## src/rtl/fetch_unit.sv

```systemverilog
// Instruction fetch unit: issues word-aligned requests to instruction memory,
// holds one fetched instruction for decode, and follows execute-stage redirects.
module fetch_unit #(
    parameter logic [31:0] RESET_PC = 32'h0000_0000,
    parameter int unsigned PC_STEP  = 4
) (
    input  logic        clk,
    input  logic        rst_n,
    input  logic        branch,
    input  logic        zero_flag,
    input  logic [31:0] pc_branch,
    output logic        imem_req,
    output logic [31:0] imem_addr,
    input  logic        imem_ack,
    input  logic [31:0] imem_rdata,
    output logic        inst_valid,
    output logic [31:0] inst,
    output logic [31:0] pc,
    input  logic        inst_ready
);

    localparam logic [1:0] ST_IDLE  = 2'd0;
    localparam logic [1:0] ST_FETCH = 2'd1;
    localparam logic [1:0] ST_HOLD  = 2'd2;
    localparam logic [1:0] ST_DRAIN = 2'd3;

    logic [1:0]  state_reg;
    logic        armed_reg;
    logic [31:0] next_pc_reg;
    logic [31:0] imem_addr_reg;
    logic        imem_req_reg;
    logic        inst_valid_reg;
    logic [31:0] inst_reg;
    logic [31:0] pc_reg;

    logic        redirect;
    logic [31:0] target_aligned;
    logic [31:0] seq_pc;

    assign redirect       = branch & zero_flag;
    assign target_aligned = {pc_branch[31:2], 2'b00};
    assign seq_pc         = pc_reg + 32'(PC_STEP);

    // Every transition that starts a new request loads imem_addr and imem_req
    // directly, so the request is visible the cycle after the decision.
    always_ff @(posedge clk or negedge rst_n) begin
        if (!rst_n) begin
            state_reg      <= ST_IDLE;
            armed_reg      <= 1'b0;
            next_pc_reg    <= RESET_PC;
            imem_addr_reg  <= RESET_PC;
            imem_req_reg   <= 1'b0;
            inst_valid_reg <= 1'b0;
            inst_reg       <= 32'h0000_0000;
            pc_reg         <= RESET_PC;
        end else begin
            case (state_reg)
                ST_IDLE: begin
                    // One settle cycle after reset release before the first request.
                    armed_reg <= 1'b1;
                    if (armed_reg) begin
                        state_reg     <= ST_FETCH;
                        imem_req_reg  <= 1'b1;
                        imem_addr_reg <= next_pc_reg;
                    end
                end

                ST_FETCH: begin
                    if (imem_ack && redirect) begin
                        next_pc_reg   <= target_aligned;
                        imem_addr_reg <= target_aligned;
                    end else if (imem_ack) begin
                        inst_reg       <= imem_rdata;
                        pc_reg         <= imem_addr_reg;
                        imem_req_reg   <= 1'b0;
                        inst_valid_reg <= 1'b1;
                        state_reg      <= ST_HOLD;
                    end else if (redirect) begin
                        next_pc_reg <= target_aligned;
                        state_reg   <= ST_DRAIN;
                    end
                end

                ST_DRAIN: begin
                    // The outstanding request keeps its address until acked; its data is stale.
                    if (imem_ack) begin
                        if (redirect) begin
                            next_pc_reg   <= target_aligned;
                            imem_addr_reg <= target_aligned;
                        end else begin
                            imem_addr_reg <= next_pc_reg;
                        end
                        state_reg <= ST_FETCH;
                    end else if (redirect) begin
                        next_pc_reg <= target_aligned;
                    end
                end

                ST_HOLD: begin
                    if (redirect) begin
                        next_pc_reg    <= target_aligned;
                        imem_addr_reg  <= target_aligned;
                        imem_req_reg   <= 1'b1;
                        inst_valid_reg <= 1'b0;
                        state_reg      <= ST_FETCH;
                    end else if (inst_ready) begin
                        next_pc_reg    <= seq_pc;
                        imem_addr_reg  <= seq_pc;
                        imem_req_reg   <= 1'b1;
                        inst_valid_reg <= 1'b0;
                        state_reg      <= ST_FETCH;
                    end
                end

                default: begin
                    state_reg      <= ST_IDLE;
                    imem_req_reg   <= 1'b0;
                    inst_valid_reg <= 1'b0;
                end
            endcase
        end
    end

    assign imem_req   = imem_req_reg;
    assign imem_addr  = imem_addr_reg;
    assign inst_valid = inst_valid_reg;
    assign inst       = inst_reg;
    assign pc         = pc_reg;

endmodule

```

## config.mk

```make
export PLATFORM = ihp-sg13g2
export DESIGN_NAME = fetch_unit
export DESIGN_NICKNAME = d
export VERILOG_FILES = /design/src/rtl/fetch_unit.sv
export SDC_FILE = /design/constraint.sdc
export NUM_CORES = 1
export LEC_CHECK = 0
export ABC_CLOCK_PERIOD_IN_PS = 1300
export BUFFER_PORTS_ARGS = -buffer_cell sg13g2_buf_2
export CORE_AREA = 18 18 183 186
export CTS_BUF_LIST = sg13g2_buf_8
export CTS_CLUSTER_SIZE = 8
export DETAILED_ROUTE_END_ITERATION = 10
export DIE_AREA = 0 0 201 204
export GPL_ROUTABILITY_DRIVEN = 0
export PLACE_DENSITY = 0.76
export SLEW_MARGIN = 20
export SYNTH_ARGS = -nofsm -noshare
export SYNTH_HDL_FRONTEND = slang
export SYNTH_SLANG_ARGS = --single-unit
```

## constraint.sdc

```tcl
create_clock -name clk -period 1.3 [get_ports clk]
set_clock_uncertainty 0.1 [all_clocks]
set_input_delay 0.195 -clock clk [delete_from_list [all_inputs] [get_ports clk]]
set_output_delay 0.195 -clock clk [all_outputs]
set_load 0.005 [all_outputs]
```

## Word level (Yosys, flattened, before mapping)

Index checks and enable logic that the tools add are counted.

- Add/subtract/negate cells: 1
- Equality and inequality tests: 11
- Multiplexer cells: 29
- Bitwise gates (word level): 2
- Reduce and logical (&&, ||, !) cells: 11

Operator list:

| kind | number |
|---|---|
| 32-bit two-way mux | 8 |
| 32-bit case mux with 4 select lines | 1 |
| 32-bit case mux with 3 select lines | 1 |
| 32-bit by 3-bit adder with 32-bit output (second input constant) | 1 |
| 2-bit two-way mux | 7 |
| 2-bit inequality test (second input constant) | 5 |
| 5-bit AND reduction | 2 |
| 1-bit two-way mux | 9 |
| 3-bit inequality test (second input constant) | 3 |
| 2-bit case mux with 4 select lines | 1 |
| 4-bit AND reduction | 2 |
| 3-bit AND reduction | 2 |
| 3-bit nonzero test | 2 |
| 2-bit equality test (second input constant) | 2 |
| 1-bit case mux with 3 select lines | 1 |
| 2-bit by 1-bit equality test with 1-bit output (second input constant) | 1 |
| 2-bit logical NOT | 1 |
| 1-bit case mux with 2 select lines | 1 |
| 2-bit nonzero test | 1 |
| 1-bit bitwise AND | 1 |
| 1-bit logical AND | 1 |
| 1-bit inverter | 1 |

- Bits in registers: 133
- Bits of input ports: 70
- Output and inout port bits: 98

## Depth between registers and ports, before layout

Gate-level depths: netlist of run 1.

- Word-level depth: 5
- Gate-level depth with buffers: 9
- Mapped depth without buffers: 5

## Worst setup path before layout of run 1

Ideal clock, no wire load.

- Kind: reg-to-reg
- From: register pc_reg[3] (netlist: pc[3])
- To: register imem_addr_reg[21] (netlist: imem_addr[21])
- Arrival time: 1.176 ns
- Required time: 1.079 ns
- Setup slack: -0.097 ns
- Cell stages (with the launch flop): 8
- Buffers on the path: 2
- Period minus slack after synthesis: 1.397 ns
- Cells stage by stage: dfrbpq_1 buf_8 nand4_1 buf_2 nor4_2 nand4_1 a221oi_1 nand3b_1

- Longest elaborated chain between the ends: 4

RTL lines:

| element | line | text |
|---|---|---|
| from (decl) | 34 | `logic [31:0] pc_reg;` |
| from (signal assigned) | 74 | `pc_reg <= imem_addr_reg;` |
| 32-bit by 3-bit adder with 32-bit output | 42 | `assign seq_pc = pc_reg + 32'(PC_STEP);` |
| 32-bit two-way mux | 106 | `end else if (inst_ready) begin` |
| 32-bit two-way mux | 100 | `if (redirect) begin` |
| 32-bit case mux with 4 select lines | 57 | `case (state_reg)` |
| to (signal assigned) | 64 | `imem_addr_reg <= next_pc_reg;` |
| to (signal assigned) | 102 | `imem_addr_reg <= target_aligned;` |
| to (signal assigned) | 108 | `imem_addr_reg <= seq_pc;` |
| to (decl) | 30 | `logic [31:0] imem_addr_reg;` |

No other way between the ends. The select of a mux whose other input is x is not followed.
A chain may end at the register's enable or synchronous reset.

## Worst setup path in the final report of run 1

- From: register pc_reg[12] (netlist: pc[12])
- To: register next_pc_reg[31]

- Longest elaborated chain between the ends: 4

RTL lines:

| element | line | text |
|---|---|---|
| 32-bit by 3-bit adder with 32-bit output | 42 |  |
| 32-bit two-way mux | 106 |  |
| 32-bit two-way mux | 100 |  |
| 32-bit case mux with 3 select lines | 57 |  |
| to (signal assigned) | 70 | `next_pc_reg <= target_aligned;` |
| to (signal assigned) | 101 | `next_pc_reg <= target_aligned;` |
| to (signal assigned) | 107 | `next_pc_reg <= seq_pc;` |
| to (decl) | 29 | `logic [31:0] next_pc_reg;` |

No other way between the ends. The select of a mux whose other input is x is not followed.

==> results.cfg, run 1 <==
[run_status]
status = finished, violations left
violations = max-fanout violations, negative setup slack

[global_routing]
grt-ovfl-total = 0
antenna_found_initial = 0
grt_pass1_vias = 8382
grt_start_max_net_pins = 17
gr-usage-all-layers_pct = 12.7
grt_pass1_wl_mm = 60.0

[drt]
route.metal4.wl_mm = 3.08
detail-route-antenna-nets = 0
drt_first_pass_iters = 4
wl_metal3_mm = 17.2
num_vias = 8560
finalWirelength_mm = 40.1
wl_metal2_mm = 19.8
viasPerCell = 6.42
wl_per_cell_microns = 30.1
drc = 0
drtIter0Drc = 655

[timing]
worst_pin_slew_ns = 0.271
drv_fanout = 1
fmax_mhz = 650
finalHoldViolations = 0
fin_tns_setup_ns = -5.02
final.min_clock_period_ns = 1.54
worst_slack_ns = -0.238
rsz0062_at_grt = true
slew_headroom_pct = 89.2
fin_crit_sh_pct = 118
drv_slew = 0
setup_violations = 45

[worst_setup_path]
cp_max_fo = 3
slowest_stage = nor4_2
r2r-start = pc[12]
crit_type = reg -> reg
cp.required_ns = 1.37
r2r_cells = 6
max_stage_delay_ns = 0.28
start_kind = register
cp.buffers_inverters = 1
cp_data_arrival_time_ns = 1.61
ff2ff_setup_slack_ns = -0.24
crit_path_end_kind = register
rr_endpoint = next_pc_reg[31]
critPathTopFamily = simple AND/OR/NAND/NOR gates
worstPathCellList = nand4_1 -> nor4_2 -> buf_2 -> nand4_1 -> mux2_2 -> o21ai_1
cp_common_cell = nand4_1

[cts]
clock_path_buffers = 3
cts-htree-levels = 5
clkLatencyLatePin_ns = 0.30
cts_tree = done
ctsRootBufferMaster = buf_8
cts_num_sinks = 133
clkTransAtPathRegs_ns = 0.03
numCtsBuffers = 49

[cells_and_area]
fin_nets = 1400
syn_to_final_growth_pct = 40.9
final_layout_size_suffix_gt1_share_pct = 28.2
fin_area_sq_um = 19700
antenna_cells = 0
nFillCells = 1203

[placement]
dp_slack_ns = -0.133
place_hpwl_mm = 29.5
portBuffers = 165
place_area_sq_um = 17300

[synth]
synthCells = 890
synth_cell_types = 32
synth_top_cell_by_area = dfrbpq_1
synth_top_area_share_pct = 46.7
avgSynthCellArea_sq_um = 15.7
ys_warn_count = 1
ys_seq_area_share_pct = 46.7
synthTopCellsByArea = dfrbpq_1 (47%), o21ai_1 (8.6%), mux2_1 (7.7%)
netlist_area_sq_um = 14000
synth-seq-cells = 133
synth_nets = 960
yosys_most_used_dff = dfrbpq_1
ys_top_cells_by_count = dfrbpq_1 (133), o21ai_1 (133), nand2_1 (117)

[min_path]
holdPathStages = 3
hold_path.startpoint = pc_branch[12]
min_path_type = in -> reg
whs_endpoint = imem_addr[12]

[pwr]
p_per_area_nw_per_um2 = 1060
total_leakage_power_nw = 659
max-vdd-ir-drop_mv = 36.4

[floorplanning]
row_count = 44
dieWidth_microns = 201
core_area_sq_um = 27400
die_area_sq_um = 41000
initial_core_util_pct = 51.0
taps = 0
die_h_microns = 204
ios = 168

[flow_run]
max_cap_violations = 0
kinds of logic after synthesis:
| family | after synthesis | synth area share, % |
|---|---|---|
| AND/OR/NAND/NOR | 287 | 18.0 |
| AO/OA/AOI/OAI | 253 | 18.5 |
| buffers and inverters | 139 | 7.16 |
| flip-flops | 133 | 46.7 |
| multiplexers | 59 | 7.67 |
| XOR/XNOR | 19 | 1.98 |
power by group:
part	switching (mW)	total [mW]	internal [mW]
Combinational	3.94	7.70	3.76
Clock	1.38	4.15	2.77
Sequential	0.843	9.08	8.24
Total	6.16	20.9	14.8
per-layer routing:
metal | GRT usage (%) | part of all wire, % | vias to the layer above
Metal1 | - | - | 4162
Metal2 | 31.5 | 49 | 3923
Metal3 | 19.5 | 43 | 468
Metal4 | 0.948 | 7.7 | 7
Metal5 | 0 | 0.067 | -
cells in the final DEF (no fill, tap or decap), types with 2 or more instances in the layout:
cell	synthesis	routed
nand4_1	15	15
dfrbpq_2	0	13
nand3_1	35	35
and4_1	7	6
nor3_1	14	9
and2_1	9	8
inv_1	55	60
nor2b_1	5	5
buf_8	2	86
or2_1	4	4
o21ai_1	133	133
nand2_2	0	7
dlygate4sd3_1	0	32
buf_1	59	160
and3_1	5	5
xor2_1	9	9
buf_2	20	219
a21oi_2	1	3
a221oi_1	33	33
a21oi_1	36	34
a22oi_1	40	40
nor3_2	1	6
nor2_2	0	4
buf_4	3	21
nand3b_1	6	6
buf_16	0	4
nor4_1	9	2
nor4_2	2	9
mux2_1	59	58
a21o_1	10	10
nand2b_1	9	9
dfrbpq_1	133	120
or3_1	4	4
or4_1	4	4
xnor2_1	10	10
nand2_1	117	110
nor2_1	41	37
area by class of cell:
type | count | area, sq um | area share, %
clock buffers | 49 | 1160 | 5.88
clock inverters | 6 | 32.7 | 0.166
inverters | 55 | 301 | 1.53
multi-input cells | 618 | 6610 | 33.6
flip-flops and latches | 133 | 6540 | 33.2
repair buffers | 473 | 5030 | 25.6
worst min-delay path, cell delays in order:
cell	delay (ns)
buf_2	0.07
a22oi_1	0.07
nand3_1	0.04
worst max-delay path by stage:
stage               from              end  slack (ns)  cells past startpoint
3_5_place_dp      pc[18]  next_pc_reg[26]       -0.13                      7
4_1_cts           pc[15]    imem_addr[29]       -0.17                      5
5_1_grt            pc[3]    imem_addr[31]       -0.27                      7
6_report          pc[12]  next_pc_reg[31]       -0.24                      6
3_3_place_gp   zero_flag         inst[29]       -0.10                      7
2_1_floorplan     pc[10]    imem_addr[29]       -0.07                      6
what timing repair did:
item                                    CTS  global route
gates resized for setup                  57            20
endpoints found under the hold margin    32             0
endpoints found under the setup margin  100           100
hold buffers                             32             0
setup buffers                            25            11
pin swaps                                61            36
stage by stage:
step / util, % / hold WS, ns / power, mW / cells
4_1_cts: 71.4 / 0.0161 / 20.7 / 1327
5_1_grt: 71.8 / 0.0179 / 22.0 / 1334
6_report: 71.8 / 0.0375 / 20.9 / 1334
3_5_place_dp: 63.2 / 0.178 / 16.3 / 1218
2_1_floorplan: - / 0.163 / 12.6 / 890
3_3_place_gp: 63.2 / 0.178 / 16.0 / 1217
Power figures use the tool's default switching activity.
==> run 2: changes to the inputs <==
- CORE_AREA: 18 18 183 186 -> 18 18 206 209
- DIE_AREA: 0 0 201 204 -> 0 0 224 227
- GPL_ROUTABILITY_DRIVEN: 0 -> unset
- PLACE_DENSITY: 0.76 -> 0.6
==> run 2 against run 1 <==
Net effect: the run still ends with max-fanout violations, negative setup slack unresolved; maximum frequency increased by 4.6%; final area shrank 0.94%; via count is 4.1% lower; flip-flop and latch count unchanged; count of clock-buffer cells in the layout is the same; die area increased by 24%; wire length decreased by 0.35%; sequential share of layout area grew 0.32 points; core utilization shrank 17 points; critical endpoint is now imem_addr[29]; highest routed layer unchanged.
==> results.cfg, run 2 (same netlist as run 1, synthesis figures left out) <==
[cells_and_area]
antenna_cells = 0
mostFrequentLayoutCells = buf_2 (221), buf_1 (183), o21ai_1 (133)
nFillCells = 1974
syn_to_final_growth_pct = 39.6
final_layout_size_suffix_gt1_share_pct = 26.6
final_common_cell = buf_2
final_util_pct = 54.9
fin_nets = 1413

[cts]
clkTransAtPathRegs_ns = 0.03
cts_num_sinks = 133
ctsRootBufferMaster = buf_8
clock_path_buffers = 3
clkLatencyLatePin_ns = 0.31
cts-htree-levels = 5
cts_tree = done
numCtsBuffers = 49

[worst_setup_path]
start_kind = register
worstPathCellList = nand4_1 -> nor4_2 -> nand4_1 -> xor2_1 -> a221oi_1
cp_common_cell = nand4_1
cp_max_fo = 3
crit_type = reg -> reg
r2r_cells = 5
max_stage_delay_ns = 0.27
crit_path_end_kind = register
cp.required_ns = 1.37
r2r-start = pc[10]
path_depth = 5
cp_data_arrival_time_ns = 1.54
startpoint = pc[10]
critPathTopFamily = simple AND/OR/NAND/NOR gates
cp.buffers_inverters = 0
slowest_stage = nor4_2

[timing]
fmax_mhz = 680
finalHoldViolations = 0
slew_headroom_pct = 87.6
final.min_clock_period_ns = 1.47
worst_slack_ns = -0.170
fin_tns_setup_ns = -3.11
worst_pin_slew_ns = 0.310
drv_slew = 0
rsz0062_at_grt = true
fin_crit_sh_pct = 113
drv_fanout = 1
setup_violations = 44

[global_routing]
use_metal2_pct = 24.7
antenna_found_initial = 0
grt_start_max_net_pins = 17
grt_use_metal3_pct = 16.7
grt_pass1_wl_mm = 59.6
metal4_usage_pct = 0.409
grt-ovfl-total = 0
gr-usage-all-layers_pct = 10.2
grt_pass1_vias = 8291
grt_most_used_layer = Metal2

[flow_run]
max_cap_violations = 0

[floorplanning]
taps = 0
die_h_microns = 227
core_area_sq_um = 35500
row_count = 50
die_area_sq_um = 50800
dieWidth_microns = 224
initial_core_util_pct = 39.4
ios = 168

[drt]
drtIter0Drc = 474
detail-route-antenna-nets = 0
viasPerCell = 6.09
drc = 0
num_vias = 8209
drt_first_pass_iters = 5
wl_per_cell_microns = 29.6
finalWirelength_mm = 39.9

[placement]
dp_slack_ns = -0.145
portBuffers = 165
place_hpwl_mm = 30.6
gp_congestion = 0.562

[pwr]
power_mw = 20.7
max-vdd-ir-drop_mv = 28.4
p_per_area_nw_per_um2 = 1060
total_leakage_power_nw = 1150

[min_path]
holdPathStages = 3
min_path_type = in -> reg
hold_path.startpoint = pc_branch[21]

[run_status]
status = finished, violations left
violations = max-fanout violations, negative setup slack
-- run 2: path summary, 6_finish.rpt --
| check | endpoint | slack [ns] |
|---|---|---|
| worst max-delay path | imem_addr[29] | -0.17 |
| worst min-delay path | next_pc_reg[21] | 0.03 |
| worst max register to register | imem_addr[29] | -0.17 |
| worst min register to register | next_pc_reg[8] | 0.18 |
| max in group asynchronous | imem_addr[15] | 0.57 |
| min in group asynchronous | inst[30] | 0.16 |
-- run 2: per-stage QoR --
step                cell area, sq um  hold slack [ns]  std cells
global route                   19500           0.0222       1348
global placement               17300            0.177       1243
floorplan                      14000            0.163        890
finish                         19500           0.0321       1348
CTS                            19200          0.00595       1334
detailed placement             17300            0.180       1243
-- run 2: layer usage --
layer	share of wire, %	wire length, microns
Metal5	0.078	31
Metal3	45	18000
Metal2	51	20400
Metal4	3.8	1520
-- run 2: worst register-to-register path: cells and delay by family, from the launching register on --
kind | cells | stage delay (ns)
DFF | 1 | 0.19
AOI/OAI and AO/OA | 1 | 0.15
and+or+nand+nor | 3 | 0.73
xor gates and xnor gates | 1 | 0.17
-- run 2: cell type report --
class                      count  area, sq um  area share [%]
clock buffer                  49         1160            5.93
clock inverter                 7         38.1           0.196
inverter                      55          301            1.55
multi-input combinational    618         6580            33.8
sequential                   133         6540            33.6
timing repair buffer         486         4870            25.0
-- run 2: timing repair --
item,4_1_cts,5_1_grt
endpoints found under the hold margin,32,1
hold buffers,32,1
setup buffers,5,13
endpoints found under the setup margin,106,78
pin swaps,27,41
gates resized for setup,30,34
-- run 2: where the power goes --
| group | switching [mW] | internal [mW] |
|---|---|---|
| clock | 1.44 | 2.77 |
| combinational | 3.86 | 3.60 |
| sequential | 0.809 | 8.24 |
==> run 3: changes to the inputs <==
- PLACE_DENSITY: 0.6 -> 0.64
- SKIP_CTS_REPAIR_TIMING: unset -> 1
==> run 3 against run 2 <==
Net effect: the flow still finishes with violations (max-fanout violations, negative setup slack); cell count is 1.7% lower; first-iteration DRC count is 16% higher; maximum frequency is 1.7% lower; sequential power hardly changed; setup slack worse by 0.025 ns; clock power hardly changed; wire length is 0.49% higher; via count is 0.97% higher; worst hold slack worse by 0.011 ns; final area is 1.2% lower; critical path type unchanged; critical endpoint is now next_pc_reg[29]; highest routed layer unchanged.
==> results.cfg, run 3 (same netlist as run 1, synthesis figures left out) <==
[run_status]
status = finished, violations left
violations = max-fanout violations, negative setup slack

[cells_and_area]
fin_area_sq_um = 19300
nFillCells = 2010
area.sequential_sq_um = 6540
mostFrequentLayoutCells = buf_2 (214), buf_1 (165), o21ai_1 (133)
final_util_pct = 54.3
final_common_cell = buf_2
multi_input_area_sq_um = 6590
fin_nets = 1390
final_layout_size_suffix_gt1_share_pct = 26.9
syn_to_final_growth_pct = 38.0
antenna_cells = 0
stdcell_count = 1325

[timing]
rsz0062_at_grt = true
worst_pin_slew_ns = 0.368
fin_tns_setup_ns = -3.10
worst_slack_ns = -0.195
hold_slack_ns = 0.0212
final.min_clock_period_ns = 1.50
drv_fanout = 1
finalHoldViolations = 0
fmax_mhz = 669
drv_slew = 0
fin_crit_sh_pct = 115
setup_violations = 34
slew_headroom_pct = 85.3

[worst_setup_path]
cp.required_ns = 1.37
crit_type = reg -> reg
ff2ff_setup_slack_ns = -0.20
start_kind = register
cp_max_fo = 5
crit_path_end_kind = register
cp_data_arrival_time_ns = 1.57

[global_routing]
grt_pass1_wl_mm = 58.4
grt_start_max_net_pins = 17
gr-usage-all-layers_pct = 10.0
antenna_found_initial = 0
grt_pass1_vias = 8039
grt-ovfl-total = 0

[placement]
portBuffers = 165
place_area_sq_um = 17200
gp_congestion = 0.563
place_inst = 1222
dp_slack_ns = -0.185
place_hpwl_mm = 30.6

[drt]
wl_per_cell_microns = 30.3
wl_metal2_mm = 20.3
drc = 0
detail-route-antenna-nets = 0
route.metal4.wl_mm = 1.79
num_vias = 8289
viasPerCell = 6.26
highest_layer = Metal5
finalWirelength_mm = 40.1
drtIter0Drc = 550
wl_metal3_mm = 18.0
drt_first_pass_iters = 4

[pwr]
total_leakage_power_nw = 1150
power_mw = 20.7
p_comb_share_pct = 35.9
max-vdd-ir-drop_mv = 20.0
seqPwrFrac_pct = 43.8
clock_power_share_pct = 20.2
p_per_area_nw_per_um2 = 1070
internal-power_mw = 14.6
swShare_pct = 29.5
power.switching_mw = 6.09

[cts]
cts_tree = done
ctsRootBufferMaster = buf_8
clkLatencyLatePin_ns = 0.31
cts-htree-levels = 5
clock_path_buffers = 3
cts_num_sinks = 133
clkTransAtPathRegs_ns = 0.03
numCtsBuffers = 49

[floorplanning]
initial_core_util_pct = 39.4
taps = 0
die_h_microns = 227
die_area_sq_um = 50800
ios = 168
dieWidth_microns = 224
row_count = 50
core_area_sq_um = 35500

[min_path]
min_path_type = in -> reg

[flow_run]
max_cap_violations = 0
[run 3: cell types whose count changed in the layout (fill, tap and decap cells not counted), sizes merged]
cell,change
buf,-22
dlygate4sd3,-1
[run 3: worst paths after layout]
path                                start              end  depth (start not counted)
hold reg to reg            next_pc_reg[8]   next_pc_reg[8]                          2
setup / recovery                    pc[3]  next_pc_reg[29]                          7
max in group asynchronous           rst_n    imem_addr[31]                          4
min in group asynchronous           rst_n  next_pc_reg[11]                          2
hold / removal              pc_branch[21]  next_pc_reg[21]                          3
setup reg to reg                    pc[3]  next_pc_reg[29]                          7
[run 3: layout make-up]
type | instances | area share (%)
Inverter | 55 | 1.55
Multi-Input combinational cell | 618 | 34.2
Sequential cell | 133 | 34.0
Timing Repair Buffer | 463 | 24.1
Clock inverter | 7 | 0.198
Clock buffer | 49 | 6.00
[run 3: per-layer routing]
layer	vias to the layer above	GRT usage, %
Metal1	4138	-
Metal2	3876	24.9
Metal3	273	16.0
Metal4	2	0.418
Metal5	-	0
[run 3: critical path: stages, from the launching register on]
cell and delay [ns]:
dfrbpq_2 0.18, nand4_1 0.12, buf_4 0.13, nor4_2 0.23, nand4_1 0.25, xor2_1 0.17
buf_1 0.10, o21ai_1 0.09
[run 3: power by group through the flow]
stage	logic, mW	registers [mW]	clock network [mW]
finish	7.42	9.05	4.18
global route	8.13	9.21	4.42
CTS	7.18	9.02	4.21
detailed placement	7.13	9.05	0
global placement	7.03	9.00	0
floorplan	3.66	8.93	0
